--- src/rtl/fetch_pc_unit_if.sv ---
// Fetch-stage bus bundle: imem request/response, execute redirect and decode handoff.
// Carries no state, so it adds no latency.
// The request and decode channels are valid/ready; the imem response is always accepted.
interface fetch_pc_unit_if #(
    parameter int XLEN = 32
);
    logic            imem_req_valid;
    logic            imem_req_ready;
    logic [XLEN-1:0] imem_req_addr;
    logic            imem_resp_valid;
    logic [XLEN-1:0] imem_resp_data;
    logic            redirect_valid;
    logic [XLEN-1:0] redirect_target;
    logic            inst_valid;
    logic            inst_ready;
    logic [XLEN-1:0] inst_data;
    logic [XLEN-1:0] inst_pc;

    modport master (
        output imem_req_valid, imem_req_addr, inst_valid, inst_data, inst_pc,
        input  imem_req_ready, imem_resp_valid, imem_resp_data,
               redirect_valid, redirect_target, inst_ready
    );

    modport slave (
        input  imem_req_valid, imem_req_addr, inst_valid, inst_data, inst_pc,
        output imem_req_ready, imem_resp_valid, imem_resp_data,
               redirect_valid, redirect_target, inst_ready
    );
endinterface

--- src/rtl/fetch_pc_unit.sv ---
// RV32I fetch: owns the PC, issues word fetches, and buffers responses for decode.
// Latency: a response is visible on inst_valid one cycle later; a redirect's first fetch follows one cycle later.
// Backpressure: new fetches stall while inflight + buffered reaches DEPTH, so the buffer can never overflow.
module fetch_pc_unit #(
    parameter int              XLEN     = 32,
    parameter logic [XLEN-1:0] RESET_PC = '0,
    parameter int              DEPTH    = 2
) (
    input  logic             clock,
    input  logic             reset_n,
    fetch_pc_unit_if.master  bus
);
    localparam int              PW      = $clog2(DEPTH);
    localparam int              CW      = $clog2(DEPTH + 1);
    localparam logic [CW:0]     DEPTH_C = (CW + 1)'(DEPTH);

    logic [XLEN-1:0] pc;
    logic [CW-1:0]   inflight;
    logic [CW-1:0]   drop_cnt;
    logic [CW-1:0]   count;

    logic [XLEN-1:0] pcq     [DEPTH];
    logic [PW-1:0]   pcq_wr;
    logic [PW-1:0]   pcq_rd;
    logic [XLEN-1:0] buf_dat [DEPTH];
    logic [XLEN-1:0] buf_pc  [DEPTH];
    logic [PW-1:0]   buf_wr;
    logic [PW-1:0]   buf_rd;

    logic credit_ok;
    logic req_vld;
    logic req_fire;
    logic resp_keep;
    logic inst_vld;
    logic pop;

    always_comb begin
        credit_ok = ({1'b0, inflight} + {1'b0, count}) < DEPTH_C;
        // Gating by reset_n keeps the request low while reset is held.
        req_vld   = reset_n && !bus.redirect_valid && credit_ok;
        req_fire  = req_vld && bus.imem_req_ready;
        resp_keep = bus.imem_resp_valid && (drop_cnt == '0) && !bus.redirect_valid;
        inst_vld  = (count != '0) && !bus.redirect_valid;
        pop       = inst_vld && bus.inst_ready;
    end

    assign bus.imem_req_valid = req_vld;
    assign bus.imem_req_addr  = pc;
    assign bus.inst_valid     = inst_vld;
    assign bus.inst_data      = (count != '0) ? buf_dat[buf_rd] : '0;
    assign bus.inst_pc        = (count != '0) ? buf_pc[buf_rd]  : '0;

    always_ff @(posedge clock or negedge reset_n) begin
        if (!reset_n) begin
            pc       <= RESET_PC;
            inflight <= '0;
            drop_cnt <= '0;
            count    <= '0;
            pcq_wr   <= '0;
            pcq_rd   <= '0;
            buf_wr   <= '0;
            buf_rd   <= '0;
        end else begin
            // The pc queue keeps tracking stale fetches across a redirect; only their data is dropped.
            if (req_fire) pcq_wr <= pcq_wr + PW'(1);
            if (bus.imem_resp_valid) pcq_rd <= pcq_rd + PW'(1);

            case ({req_fire, bus.imem_resp_valid})
                2'b10:   inflight <= inflight + CW'(1);
                2'b01:   inflight <= inflight - CW'(1);
                default: inflight <= inflight;
            endcase

            if (bus.redirect_valid) begin
                pc       <= bus.redirect_target & ~XLEN'(3);
                drop_cnt <= inflight - CW'(bus.imem_resp_valid);
                count    <= '0;
                buf_wr   <= '0;
                buf_rd   <= '0;
            end else begin
                if (req_fire) pc <= pc + XLEN'(4);
                if (bus.imem_resp_valid && (drop_cnt != '0)) drop_cnt <= drop_cnt - CW'(1);
                if (resp_keep) buf_wr <= buf_wr + PW'(1);
                if (pop)       buf_rd <= buf_rd + PW'(1);
                case ({resp_keep, pop})
                    2'b10:   count <= count + CW'(1);
                    2'b01:   count <= count - CW'(1);
                    default: count <= count;
                endcase
            end
        end
    end

    always_ff @(posedge clock) begin
        if (req_fire) pcq[pcq_wr] <= pc;
        if (resp_keep) begin
            buf_dat[buf_wr] <= bus.imem_resp_data;
            buf_pc[buf_wr]  <= pcq[pcq_rd];
        end
    end
endmodule
--- src/flat_wrapper.sv ---
// flat-port wrapper written by rule: the top's interface ports become plain ports
module fetch_pc_unit_flat 
#(
    parameter int              XLEN     = 32,
    parameter logic [XLEN-1:0] RESET_PC = '0,
    parameter int              DEPTH    = 2
)
  (clock, reset_n, bus_imem_req_valid, bus_imem_req_addr, bus_inst_valid, bus_inst_data, bus_inst_pc, bus_imem_req_ready, bus_imem_resp_valid, bus_imem_resp_data, bus_redirect_valid, bus_redirect_target, bus_inst_ready);
  fetch_pc_unit_if #(.XLEN(XLEN)) bus_i ();
  input  logic clock;
  input  logic reset_n;
  output wire logic [$bits(bus_i.imem_req_valid)-1:0] bus_imem_req_valid;
  output wire logic [$bits(bus_i.imem_req_addr)-1:0] bus_imem_req_addr;
  output wire logic [$bits(bus_i.inst_valid)-1:0] bus_inst_valid;
  output wire logic [$bits(bus_i.inst_data)-1:0] bus_inst_data;
  output wire logic [$bits(bus_i.inst_pc)-1:0] bus_inst_pc;
  input wire logic [$bits(bus_i.imem_req_ready)-1:0] bus_imem_req_ready;
  input wire logic [$bits(bus_i.imem_resp_valid)-1:0] bus_imem_resp_valid;
  input wire logic [$bits(bus_i.imem_resp_data)-1:0] bus_imem_resp_data;
  input wire logic [$bits(bus_i.redirect_valid)-1:0] bus_redirect_valid;
  input wire logic [$bits(bus_i.redirect_target)-1:0] bus_redirect_target;
  input wire logic [$bits(bus_i.inst_ready)-1:0] bus_inst_ready;
  assign bus_imem_req_valid = bus_i.imem_req_valid;
  assign bus_imem_req_addr = bus_i.imem_req_addr;
  assign bus_inst_valid = bus_i.inst_valid;
  assign bus_inst_data = bus_i.inst_data;
  assign bus_inst_pc = bus_i.inst_pc;
  assign bus_i.imem_req_ready = bus_imem_req_ready;
  assign bus_i.imem_resp_valid = bus_imem_resp_valid;
  assign bus_i.imem_resp_data = bus_imem_resp_data;
  assign bus_i.redirect_valid = bus_redirect_valid;
  assign bus_i.redirect_target = bus_redirect_target;
  assign bus_i.inst_ready = bus_inst_ready;
  fetch_pc_unit #(.XLEN(XLEN), .RESET_PC(RESET_PC), .DEPTH(DEPTH)) u_core (.clock(clock), .reset_n(reset_n), .bus(bus_i));
endmodule
--- config.mk ---
export PLATFORM = ihp-sg13g2
export DESIGN_NAME = fetch_pc_unit_flat
export DESIGN_NICKNAME = d
export VERILOG_FILES = /design/src/rtl/fetch_pc_unit_if.sv /design/src/rtl/fetch_pc_unit.sv /design/src/flat_wrapper.sv
export SDC_FILE = /design/constraint.sdc
export NUM_CORES = 1
export LEC_CHECK = 0
export BUFFER_PORTS_ARGS = -buffer_cell sg13g2_buf_1
export CAP_MARGIN = 0
export CELL_PAD_IN_SITES_DETAIL_PLACEMENT = 1
export CELL_PAD_IN_SITES_GLOBAL_PLACEMENT = 2
export CORE_AREA = 18 18 234 237
export CTS_CLUSTER_DIAMETER = 30
export DETAILED_ROUTE_END_ITERATION = 10
export DIE_AREA = 0 0 252 255
export PLACE_DENSITY = 0.95
export SLEW_MARGIN = 25
export SYNTH_ARGS = -nofsm -noshare
export SYNTH_HDL_FRONTEND = slang
export SYNTH_SLANG_ARGS = --single-unit
export TNS_END_PERCENT = 100
--- constraint.sdc ---
create_clock -name clock -period 2.8 [get_ports clock]
set_input_delay 0.14 -clock clock [delete_from_list [all_inputs] [get_ports clock]]
set_output_delay 0.14 -clock clock [all_outputs]
set_load 0.05 [all_outputs]
======== After elaboration in Yosys (flattened, before gate mapping) ========
Memories as Yosys holds them, arrays and structs flattened.
Cells that the tools add are included.
storage, ports and cells
  word-level logic and storage cells ...... 63
  bits in registers ....................... 42
  bits in writable memories ............... 192
  output and inout port bits .............. 98
  memories kept ........................... 3
  input port bits ......................... 70
memories
  memory          depth  bits a word  read ports  clocked after memory_dff  write ports  RTL line             text
  u_core.buf_dat  2      32           1           0                         1            fetch_pc_unit.sv:25  logic [XLEN-1:0] buf_dat [DEPTH];
  u_core.buf_pc   2      32           1           0                         1            fetch_pc_unit.sv:26  logic [XLEN-1:0] buf_pc [DEPTH];
  u_core.pcq      2      32           1           0                         1            fetch_pc_unit.sv:22  logic [XLEN-1:0] pcq [DEPTH];
cells by class
  equality and inequality tests ........... 4
  $add $sub $neg .......................... 12
  $lt $le $gt $ge ......................... 1
  mux-type cells .......................... 17
  reductions and logical operators ........ 18
operator list
  operator                 number
  $mux W32                 4
  $add A32 B3 Y32 const B  1
  $reduce_bool A2 Y1       7
  $logic_and A1 B1 Y1      8
  $mux W1                  8
  $pmux W2 S2              2
  $mux W2                  3
  $sub A2 B1 Y2 const B    3
  $add A1 B1 Y1 const B    4
  $add A2 B1 Y2 const B    2
  $eq A2 B1 Y1 const B     2
  $eq A2 B2 Y1 const B     2
  $add A2 B2 Y3            1
  $lt A3 B2 Y1 const B     1
  $reduce_bool A3 Y1       1
  $logic_not A2 Y1         1
  $sub A2 B1 Y2            1
  $logic_not A1 Y1         1

======== Logic depth before layout (Yosys ltp) ========
Gate-level depths: netlist of the first run.
  depth in word-level cells ............... 6
  gate-level depth with buffers ........... 9

======== Worst setup path after synthesis of the first run ========
No wires, ideal clock.
  kind .................................... register to register
  start point ............................. register u_core.pc[4] (netlist: u_core.bus.imem_req_addr[4])
  end point ............................... register u_core.pc[16] (netlist: u_core.bus.imem_req_addr[16])
  clock period less this slack ............ 1.377 ns
  data required time ...................... 2.668 ns
  cell stages (with the launch flop) ...... 10
  path slack .............................. 1.423 ns
  path buffers ............................ 4
  data arrival time ....................... 1.245 ns
  cells stage by stage .................... dfrbpq_1 -> buf_8 -> nand4_1 -> buf_4 -> nor3_2 -> buf_8 -> buf_8 -> nand4_1 -> a22oi_1 -> o21ai_1
between the ends
  longest elaborated chain between the ends .. 3
RTL lines
  what                      RTL line             text
  start: declaration        fetch_pc_unit.sv:17  logic [XLEN-1:0] pc;
  start signal: assignment  fetch_pc_unit.sv:75  pc <= bus.redirect_target & ~XLEN'(3);
  start signal: assignment  fetch_pc_unit.sv:81  if (req_fire) pc <= pc + XLEN'(4);
  $add A32 B3 Y32           fetch_pc_unit.sv:81
  $mux W32                  fetch_pc_unit.sv:81
  $mux W32                  fetch_pc_unit.sv:74  if (bus.redirect_valid) begin
Every way passes these cells. The select of a mux whose other input is x is not followed.
A chain may end at the register's enable or synchronous reset.

======== Final worst setup path of the first run ========
  start point ............................. register u_core.count[1]
  end point ............................... output bus_inst_data[10]
between the ends
  longest elaborated chain between the ends .. 2
RTL lines
  what                      RTL line             text
  start: declaration        fetch_pc_unit.sv:20  logic [CW-1:0] count;
  start signal: assignment  fetch_pc_unit.sv:86  2'b10: count <= count + CW'(1);
  start signal: assignment  fetch_pc_unit.sv:87  2'b01: count <= count - CW'(1);
  start signal: assignment  fetch_pc_unit.sv:88  default: count <= count;
  $reduce_bool A2 Y1        fetch_pc_unit.sv:50  assign bus.inst_data = (count != '0) ? buf_dat[buf_rd] : '0;
  $mux W32                  fetch_pc_unit.sv:50
  end: declaration          flat_wrapper.sv:15   output wire logic [$bits(bus_i.inst_data)-1:0] bus_inst_data;
Every way passes these cells.

==> summary.txt, run 1 <==
Placed cells = 1393
Cell variety after synth = 37
DRT Pass-1 Iters = 4
Maximum root-to-sink buffer count = 3
# DRC = 0
Core footprint = 0.0464 mm2
Failing checks = max-fanout violations
Initial antenna violation count = 0
Data required time of the worst path = 2.66 ns
Initial Utilization = 42.6%
RSZ-0062 raised after global routing = false
Gpl congestion = 0.535
CTS Hold Bufs = 58
Worst EP arrival = 1.86 ns
Share of cells above drive strength 1 = 9.06%
TritonCTS clock tree = built
Fin. Hold Viols = 0
Number of global-route vias before repair = 9879
Top cell type's share of synthesized area = 55.5%
Crit path kind = reg -> out
Drt wl/cell = 30.3 um
Reg2Reg Depth = 7
Slew HR = 82.1%
Yosys top cell by area = dfrbpq_1
Cell family with most CP delay = buffers and inverters
Mux cell area share after synthesis = 11.2%
Final HPWL DP = 30.6 mm
I/O Pins = 168
Vias after detailed routing = 8977
Mapped Area = 0.0198 mm2
Worst-skew pair later-pin latency = 0.40 ns
Critical path depth = 6
Status = finished with violations
Metal2 Track Usage GR = 26.7%
Post-synthesis simple-gate area fraction = 15.8%
Remaining global-route overflow = 0
Clk sinks = 224
Compound-Gate Fraction of Synth Area = 9.52%
Startpoint Class = register
XOR/XNOR share of the synthesized area = 1.47%
Warnings from Yosys = 1
DR vias/cell = 5.65
Layout area overhead = 39.9%
Die X = 252 um
TritonCTS Buffers = 83
Final ANT Viol Nets = 0
H-Tree Depth = 4
Post-Syn Instances = 1040
FILL cells = 2843
Yosys reg bits = 224
CP Buf/Inv Count = 4
Multi-input gate area = 0.00752 mm2
Crit share post-route = 71.6%
Worst VDD drop = 12.7 mV
Sequential share of power = 41.2%
GR Layer Usage Metal3 = 14.2%
IO buf count = 161
Hold WS = 0.0279 ns
Non-Filler Instances = 1589
Final Max Slew Viols = 0
Critical path, cell by cell = nor2_1 > buf_1 > buf_1 > buf_1 > a21oi_1 > buf_1
Tmin final = 2.00 ns
Max Cap Violations = 0
Pwr per Cell Area = 589 mW/mm2
P_sw = 0.00372 W
Synth top area cells = dfrbpq_1, mux2_1, a21oi_1, nand2_1, nand2b_1
CP max-delay cell = nor2_1
Initial DRC Count = 415
Sequential area share after synthesis = 55.5%
Hold WC Path Type = in -> reg
Worst Skew = 0.00999 ns
Crit-path max FO = 8
Metal4 Usage GRT = 0.298%
Die Ht = 255 um
Switching Fraction = 22.8%
GR peak layer = Metal2
Post-CTS Setup Inserts = 0
Clock Pin Slew Worst Setup and Hold Paths = 0.02 ns
CTS Root Cell = buf_8
P_int = 0.0126 W
CP most frequent cell = buf_1
Worst Setup End Kind = primary output
Final setup fails = 0
Reg2Reg Setup Slack = 0.83 ns
Total Neg Setup Slack = 0 ns
Syn avg cell area = 19.0 um2
Tightest Pin Transition = 0.449 ns
Max-fanout violation count = 1
FF+latch area = 0.0110 mm2
Largest net degree at the start of global routing = 17
Num tapcells = 0
WL final = 48.1 mm
Largest family of logic cells by synthesized area = simple AND/OR/NAND/NOR gates
FMAX = 0.499 GHz
LEAKAGE = 1260 nW
Combinational share of power = 15.1%
Final nets = 1607
First-pass GRT wire length = 74.2 mm
CP peak stage delay = 0.32 ns
Die area = 0.0643 mm2
# resized after CTS = 0
Part of the power in the clock network = 43.7%
Hold depth = 4
Ant diodes = 0
Cell row count = 57
Aggregate global-route resource usage = 9.92%
## final cells by class
type,count,share of cell area (%)
clock buffer,108,16.9
clock inverter,29,0.734
multi-input combinational,710,27.2
tie,188,4.93
inverter,6,0.118
timing repair buffer,324,10.4
sequential,224,39.7
## worst reg2reg max path, stage by stage (launching register included)
cell	delay, ns
dfrbpq_1	0.29
nand4_1	0.35
nor3_2	0.31
buf_1	0.23
buf_1	0.18
nand4_1	0.20
o21ai_1	0.17
nand2b_1	0.11
## metal layers
layer   wire, um  vias to the layer above
Metal5         8                        -
Metal4       805                        4
Metal3     19300                      125
Metal2     28000                     4277
Metal1         -                     4571
## cell families (layout without fill, tap and decap cells)
logic type | count (synthesis) | in the layout
other cells | 2 | 188
buf+inv | 104 | 467
flops | 224 | 224
compound gates | 204 | 204
simple gates | 364 | 364
xor+xnor | 20 | 20
mux | 122 | 122
## state kept, by name, indices dropped and copies added (netlist names), 2 cells and up
name                      cells
u_core.pcq                   60
u_core.buf_pc                60
u_core.inflight               2
u_core.buf_dat               64
u_core.drop_cnt               2
u_core.count                  2
u_core.bus.imem_req_addr     30
## placed cells by master, fill, tap and decap left out, types with 33 or more instances in the layout
| cell type | instances |
|---|---|
| buf_1 | 263 |
| dfrbpq_1 | 224 |
| tiehi | 184 |
| a21oi_1 | 157 |
| mux2_1 | 120 |
| nand2_1 | 99 |
| buf_16 | 98 |
| nor2_1 | 77 |
| nand2b_1 | 69 |
| dlygate4sd3_1 | 59 |
| nor2b_1 | 42 |
| o21ai_1 | 33 |
## cell usage after synthesis (all sizes together)
master / number
a21oi: 157
nand2: 100
or4: 1
buf: 98
o21ai: 33
tielo: 1
nor2: 81
inv: 6
nor2b: 43
nand2b: 69
nor3: 5
dfrbpq: 224
nor4: 4
nand3: 21
tiehi: 1
nand3b: 4
xnor2: 7
and3: 3
a21o: 4
and4: 1
mux2: 122
a22oi: 10
or2: 1
and2: 7
nand4: 20
or3: 4
xor2: 13
## power groups by stage
stage / clock (W) / sequential, W / combinational [W]
detailed placement: 0 / 0.00671 / 0.00230
CTS: 0.00711 / 0.00671 / 0.00244
floorplan: 0 / 0.00658 / 0.00179
global route: 0.00732 / 0.00682 / 0.00273
finish: 0.00712 / 0.00672 / 0.00246
global placement: 0 / 0.00666 / 0.00221
## worst paths after layout
check	startpoint	end
max	u_core.count[1]	bus_inst_data[10]
min	bus_redirect_target[30]	u_core.bus.imem_req_addr[30]
max reg2reg	u_core.bus.imem_req_addr[2]	u_core.bus.imem_req_addr[21]
min reg2reg	u_core.pcq[1][5]	u_core.pcq[1][5]
max in group asynchronous	reset_n	u_core.inflight[0]
min in group asynchronous	reset_n	u_core.bus.imem_req_addr[29]
## per-stage QoR
step           instance area [um2]  worst slack [ns]  power [W]  utilization, %
2_1_floorplan                21100              1.42    0.00838               -
3_3_place_gp                 21800             0.892    0.00887            47.0
3_5_place_dp                 21800             0.870    0.00901            47.0
4_1_cts                      27700             0.759     0.0163            59.6
5_1_grt                      27700             0.561     0.0169            59.6
6_report                     27700             0.797     0.0163            59.6
No activity file was read; power rests on OpenSTA's default activity.
==> inputs of run 2 (changes only) <==
--- a/config.mk
+++ b/config.mk
@@ -9,11 +9,11 @@
 export CAP_MARGIN = 0
 export CELL_PAD_IN_SITES_DETAIL_PLACEMENT = 1
 export CELL_PAD_IN_SITES_GLOBAL_PLACEMENT = 2
-export CORE_AREA = 18 18 234 237
+export CORE_AREA = 18 18 242 245
 export CTS_CLUSTER_DIAMETER = 30
 export DETAILED_ROUTE_END_ITERATION = 10
-export DIE_AREA = 0 0 252 255
-export PLACE_DENSITY = 0.95
+export DIE_AREA = 0 0 260 263
+export PLACE_DENSITY = 0.92
 export SLEW_MARGIN = 25
 export SYNTH_ARGS = -nofsm -noshare
 export SYNTH_HDL_FRONTEND = slang
==> constraint.sdc (replaced) <==
create_clock -name clock -period 2.05 [get_ports clock]
set_input_delay 0.1025 -clock clock [delete_from_list [all_inputs] [get_ports clock]]
set_output_delay 0.1025 -clock clock [all_outputs]
set_load 0.05 [all_outputs]
==> run 2 against run 1 <==
Compared with the run above:
- cell count up 1.6%
- the flow still finishes with violations (max-fanout violations)
- first-iteration DRC count fell by 21%
- worst hold slack gained 0.0069 ns
- largest cell class unchanged
- largest power group unchanged
- wire length shrank 4.0%
- combinational power rose by 35%
==> summary.txt, run 2 (synthesized netlist as in run 1, its figures left out) <==
Post-layout util = 55.9%
Startpoint Class = register
Setup slack after layout = 0.278 ns
Drt wl/cell = 28.6 um
Tightest Pin Transition = 0.403 ns
RSZ-0062 raised after global routing = false
Reg2Reg Depth = 5
# resized after CTS = 0
Initial Utilization = 39.6%
Clock Pin Slew Worst Setup and Hold Paths = 0.02 ns
P_sw = 0.00497 W
TritonCTS Buffers = 82
Initial DRC Count = 329
H-Tree Depth = 4
R2R Path End = u_core.bus.imem_req_addr[22]
Final nets = 1627
Share of cells above drive strength 1 = 9.17%
Final HPWL DP = 31.2 mm
Largest net degree at the start of global routing = 17
RR Startpoint = u_core.bus.imem_req_addr[2]
P_int = 0.0172 W
Vias after detailed routing = 8875
Aggregate global-route resource usage = 8.87%
Worst EP arrival = 1.67 ns
Slew HR = 83.9%
TritonCTS clock tree = built
Reg2Reg Setup Slack = 0.35 ns
LEAKAGE = 1460 nW
Overall power = 0.0221 W
Sequential share of power = 41.5%
Maximum root-to-sink buffer count = 3
# DRC = 0
Final setup fails = 0
I/O Pins = 168
Hold depth = 4
Layout area overhead = 40.9%
Crit path kind = reg -> out
Most frequent cells in the layout = buf_1, dfrbpq_1, tiehi
Cell row count = 59
Post-CTS Setup Inserts = 0
Data required time of the worst path = 1.95 ns
FMAX = 0.564 GHz
WL final = 46.2 mm
CTS Root Cell = buf_8
Number of global-route vias before repair = 9752
Worst Skew = 0.0150 ns
Gpl congestion = 0.524
Total Neg Setup Slack = 0 ns
Max-fanout violation count = 1
Switching Fraction = 22.4%
DRT Pass-1 Iters = 4
Core footprint = 0.0499 mm2
Pwr per Cell Area = 794 mW/mm2
Hold EP = u_core.bus.imem_req_addr[31]
Initial antenna violation count = 0
Final ANT Viol Nets = 0
Fin. Hold Viols = 0
Worst-skew pair later-pin latency = 0.41 ns
Combinational share of power = 15.0%
First-pass GRT wire length = 71.0 mm
Setup WS pre-CTS = 0.374 ns
Die X = 260 um
Die Ht = 263 um
Status = finished with violations
Hold WC Path Type = in -> reg
Part of the power in the clock network = 43.4%
Largest reg by FF count = u_core.buf_dat
Worst Setup End Kind = primary output
Largest regs = u_core.buf_dat: 64 flops, u_core.buf_pc: 60 flops, u_core.pcq: 60 flops
Num tapcells = 0
DR vias/cell = 5.50
Crit-path max FO = 8
Max reg flops = 64
Fin area = 0.0279 mm2
Worst VDD drop = 20.4 mV
IO buf count = 161
Hold path start = bus_redirect_target[31]
Crit share post-route = 86.4%
Clk sinks = 224
Die area = 0.0684 mm2
Ant diodes = 0
Failing checks = max-fanout violations
Placed cell area = 0.0220 mm2
Most common cell after layout, fill and taps aside = buf_1
Tmin final = 1.77 ns
Remaining global-route overflow = 0
Max Cap Violations = 0
Final Max Slew Viols = 0
[run 2: critical path: stages, from the launching register on]
cell,delay [ns]
dfrbpq_1,0.26
buf_1,0.21
buf_1,0.20
buf_1,0.19
nand2_1,0.08
a21oi_1,0.10
buf_1,0.24
[run 2: how the worst max path moves through the flow]
| stage | startpoint | endpoint | slack (ns) | cells after the start |
|---|---|---|---|---|
| 2_1_floorplan | u_core.bus.imem_req_addr[4] | u_core.bus.imem_req_addr[16] | 0.67 | 9 |
| 4_1_cts | u_core.buf_rd | bus_inst_data[8] | 0.23 | 6 |
| 3_3_place_gp | u_core.bus.imem_req_addr[2] | u_core.bus.imem_req_addr[24] | 0.41 | 5 |
| 3_5_place_dp | u_core.bus.imem_req_addr[2] | u_core.bus.imem_req_addr[22] | 0.37 | 5 |
| 6_report | u_core.buf_rd | bus_inst_data[8] | 0.28 | 6 |
| 5_1_grt | u_core.buf_rd | bus_inst_data[8] | 0.09 | 6 |
[run 2: layer usage]
| metal | routed length [um] | up-vias | global-route usage [%] |
|---|---|---|---|
| Metal1 | - | 4623 | - |
| Metal4 | 618 | 0 | 0.0254 |
| Metal3 | 18300 | 104 | 12.7 |
| Metal2 | 27300 | 4148 | 24.1 |
| Metal5 | 0 | - | 0 |
[run 2: power by group through the flow]
stage	clock, W	combinational [W]	sequential [W]
3_3_place_gp	0	0.00303	0.00910
3_5_place_dp	0	0.00315	0.00919
2_1_floorplan	0	0.00245	0.00899
6_report	0.00962	0.00333	0.00919
5_1_grt	0.00988	0.00369	0.00934
4_1_cts	0.00966	0.00334	0.00920
[run 2: through the flow]
| step | hold WS [ns] | std cells |
|---|---|---|
| final | 0.0348 | 1614 |
| after global routing | 0.0298 | 1614 |
| after CTS | 0.0166 | 1614 |
| after detailed placement | 0.268 | 1411 |
| after global placement | 0.267 | 1411 |
| after floorplan | 0.200 | 1226 |
[run 2: what timing repair did]
item,CTS,global route
setup endpoints to repair,0,0
hold buffers,62,0
hold endpoints to repair,94,0
[run 2: cell type report]
class,instances,area [um2]
clock buffer,108,4660
clock inverter,33,209
fill,3081,22000
inverter,6,32.7
multi-input combinational,710,7520
sequential,224,11000
tie,188,1360
timing repair buffer,345,3110
==> inputs of run 3 (changes only) <==
--- a/config.mk
+++ b/config.mk
@@ -5,15 +5,15 @@
 export SDC_FILE = /design/constraint.sdc
 export NUM_CORES = 1
 export LEC_CHECK = 0
+export ABC_AREA = 1
 export BUFFER_PORTS_ARGS = -buffer_cell sg13g2_buf_1
-export CAP_MARGIN = 0
 export CELL_PAD_IN_SITES_DETAIL_PLACEMENT = 1
 export CELL_PAD_IN_SITES_GLOBAL_PLACEMENT = 2
-export CORE_AREA = 18 18 242 245
+export CORE_AREA = 18 18 243 246
 export CTS_CLUSTER_DIAMETER = 30
 export DETAILED_ROUTE_END_ITERATION = 10
-export DIE_AREA = 0 0 260 263
-export PLACE_DENSITY = 0.92
+export DIE_AREA = 0 0 261 264
+export PLACE_DENSITY = 0.91
 export SLEW_MARGIN = 25
 export SYNTH_ARGS = -nofsm -noshare
 export SYNTH_HDL_FRONTEND = slang
==> run 3 against run 2 <==
Compared with the run above:
- the flow finishes with violations (max-fanout violations, negative setup slack)
- synthesized cell count up 7.3%
- clock skew shrank 0.0049 ns
- sequential cell count stayed put
- combinational power increased by 41%
- global-route usage is 0.19 points higher
- core utilization shrank 1.4 points
- critical endpoint is now u_core.bus.imem_req_addr[27]
- largest power group unchanged
==> summary.txt, run 3 <==
Yosys reg bits = 224
Aggregate global-route resource usage = 9.06%
Initial DRC Count = 461
Placed cells = 1516
Sequential area share after synthesis = 58.0%
Initial antenna violation count = 0
Most frequent cells in the layout = buf_1, nand2_1, dfrbpq_1
Initial Utilization = 37.1%
Commonest cells in the netlist = nand2_1, dfrbpq_1, o21ai_1
P_int = 0.0169 W
Crit-path max FO = 4
Layout area overhead = 46.7%
Number of global-route vias before repair = 10.2k
Metal2 Track Usage GR = 24.4%
Die X = 261 um
Cell variety after synth = 25
LEAKAGE = 1500 nW
Metal4 Usage GRT = 0.242%
First-pass GRT wire length = 73.1 mm
DR vias/cell = 5.45
FMAX = 0.463 GHz
Ant diodes = 0
Fin. Hold Viols = 0
Top_reg_cell synth = dfrbpq_1
Share of cells above drive strength 1 = 8.30%
WL final = 47.6 mm
Vias after detailed routing = 9463
H-Tree Depth = 4
Pwr per Cell Area = 832 mW/mm2
Combinational share of power = 20.3%
Clk sinks = 224
I/O Pins = 168
Startpoint Class = register
Setup slack after layout = -0.110 ns
Metal3 wire len = 19.1 mm
Worst EP arrival = 2.43 ns
Drt wl/cell = 27.4 um
Hold WC Path Type = in -> async
Data required time of the worst path = 2.32 ns
Gpl congestion = 0.552
Total Neg Setup Slack = -0.525 ns
Status = finished with violations
Sequential share of power = 39.0%
Largest reg by FF count = u_core.buf_dat
TritonCTS Buffers = 89
Remaining global-route overflow = 0
Largest regs = u_core.buf_dat: 64 flops, u_core.buf_pc: 60 flops, u_core.pcq: 60 flops
Top cell type's share of synthesized area = 58.0%
Tmin final = 2.16 ns
Synth top area cells = dfrbpq_1, nand2_1, o21ai_1, mux2_1, buf_1
DRT Metal2 WL = 27.2 mm
Post-Syn Instances = 1116
RSZ-0062 raised after global routing = true
Reg2Reg Setup Slack = -0.11 ns
Switching Fraction = 26.6%
R2R Path End = u_core.bus.imem_req_addr[27]
Worst Setup End Kind = register
Worst-skew pair later-pin latency = 0.40 ns
Non-Filler Instances = 1735
Tightest Pin Transition = 0.351 ns
P_sw = 0.00615 W
Worst VDD drop = 17.9 mV
Slew HR = 86.0%
Failing checks = max-fanout violations, negative setup slack
Yosys top cell by area = dfrbpq_1
Syn avg cell area = 17.0 um2
Largest net degree at the start of global routing = 17
Final setup fails = 6
Crit path kind = reg -> reg
RR Startpoint = u_core.bus.imem_req_addr[2]
Max-fanout violation count = 1
Final Max Slew Viols = 0
Clock Pin Slew Worst Setup and Hold Paths = 0.02 ns
Placed cell area = 0.0218 mm2
Metal4 WL post-DR = 1.22 mm
Worst Skew = 0.0101 ns
Max Cap Violations = 0
DRT Pass-1 Iters = 4
GR Layer Usage Metal3 = 12.9%
Die Ht = 264 um
IO buf count = 161
Num tapcells = 0
Most common cell after layout, fill and taps aside = buf_1
Max reg flops = 64
Die area = 0.0689 mm2
Crit share post-route = 105%
Mapped Area = 0.0189 mm2
Maximum root-to-sink buffer count = 3
Most frequent cell after synthesis = nand2_1
Fin area = 0.0278 mm2
Final nets = 1750
FILL cells = 3316
Core footprint = 0.0509 mm2
CTS Root Cell = buf_8
GR peak layer = Metal2
TritonCTS clock tree = built
Part of the power in the clock network = 40.7%
# DRC = 0
Final ANT Viol Nets = 0
Final HPWL DP = 32.6 mm
Reg2Reg Depth = 17
Warnings from Yosys = 1
Cell row count = 60
==> run 3: cell count changes after synthesis, moves of 31 or more <==
cell      previous run  this run
mux2_1             120        60
a21oi_1            157        65
nand2b_1            69         4
inv_1                6       100
o21ai_1             33       155
a221oi_1             0        31
nand2_1             99       228
buf_1               41        82
nor2b_1             42         1
==> run 3: cell families (layout without fill, tap and decap cells) <==
kind of cell    after synthesis  in the layout  share of synthesized area (%)
mux                          60             60                           5.75
buf+inv                     189            622                           6.41
xor+xnor                     18             18                           1.38
compound gates              278            278                           14.5
simple gates                345            345                           13.9
flops                       224            224                           58.0
other cells                   2            188                         0.0767
==> run 3: power by group through the flow <==
stage | clock network [W] | logic [W] | registers (W)
after floorplan | 0 | 0.00317 | 0.00894
after global placement | 0 | 0.00441 | 0.00895
after detailed placement | 0 | 0.00453 | 0.00901
after CTS | 0.00943 | 0.00472 | 0.00901
after global routing | 0.00967 | 0.00518 | 0.00914
final | 0.00939 | 0.00470 | 0.00901
==> run 3: cell type report <==
type / count / area [um2] / area share, %
sequential: 224 / 11000 / 39.6
multi-input combinational: 701 / 6730 / 24.2
clock buffer: 103 / 4500 / 16.2
timing repair buffer: 372 / 3330 / 12.0
tie: 188 / 1360 / 4.92
inverter: 104 / 573 / 2.07
clock inverter: 43 / 278 / 1.00
==> run 3: worst max path at each step <==
| stage | from | depth (start not counted) | endpoint |
|---|---|---|---|
| 4_1_cts | u_core.bus.imem_req_addr[2] | 15 | u_core.bus.imem_req_addr[31] |
| 5_1_grt | u_core.bus.imem_req_addr[2] | 16 | u_core.bus.imem_req_addr[31] |
| 3_3_place_gp | u_core.bus.imem_req_addr[2] | 14 | u_core.bus.imem_req_addr[31] |
| 2_1_floorplan | u_core.bus.imem_req_addr[2] | 16 | u_core.bus.imem_req_addr[29] |
| 3_5_place_dp | u_core.bus.imem_req_addr[2] | 14 | u_core.bus.imem_req_addr[31] |
| 6_report | u_core.bus.imem_req_addr[2] | 17 | u_core.bus.imem_req_addr[27] |
==> run 3: through the flow <==
stage	util, %	hold slack, ns	total power [W]	setup WS, ns
after floorplan	-	0.176	0.0121	-0.382
after global placement	42.9	0.276	0.0134	0.0293
after detailed placement	42.9	0.281	0.0135	-0.0193
after CTS	54.3	0.137	0.0232	-0.0203
final	54.5	0.143	0.0231	-0.110
after global routing	54.5	0.120	0.0240	-0.280
==> run 3: worst max-delay path, cell delays in order (launching register included) <==
cell      delay, ns
dfrbpq_2       0.18
nand3_1        0.11
nor3_2         0.10
nand4_1        0.13
buf_2          0.12
nor3_2         0.08
nand4_1        0.14
nor3_2         0.11
nand4_1        0.16
nor3_2         0.13
nand4_1        0.18
buf_1          0.12
nor3_2         0.14
nand2_2        0.09
buf_1          0.08
buf_1          0.07
nand3_1        0.04
nand2_1        0.05
==> run 3: repair_timing <==
item / CTS / global route
setup endpoints to repair: 4 / 8
hold endpoints to repair: 96 / 0
resized for setup: 0 / 4
hold buffers: 64 / 0
setup buffers: 3 / 8
pin swaps: 2 / 4
==> run 3: metal layers <==
metal | part of all wire [%] | up-vias
Metal4 | 2.6 | 2
Metal3 | 40 | 177
Metal2 | 57 | 4376
Metal1 | - | 4908
Metal5 | 0.011 | -
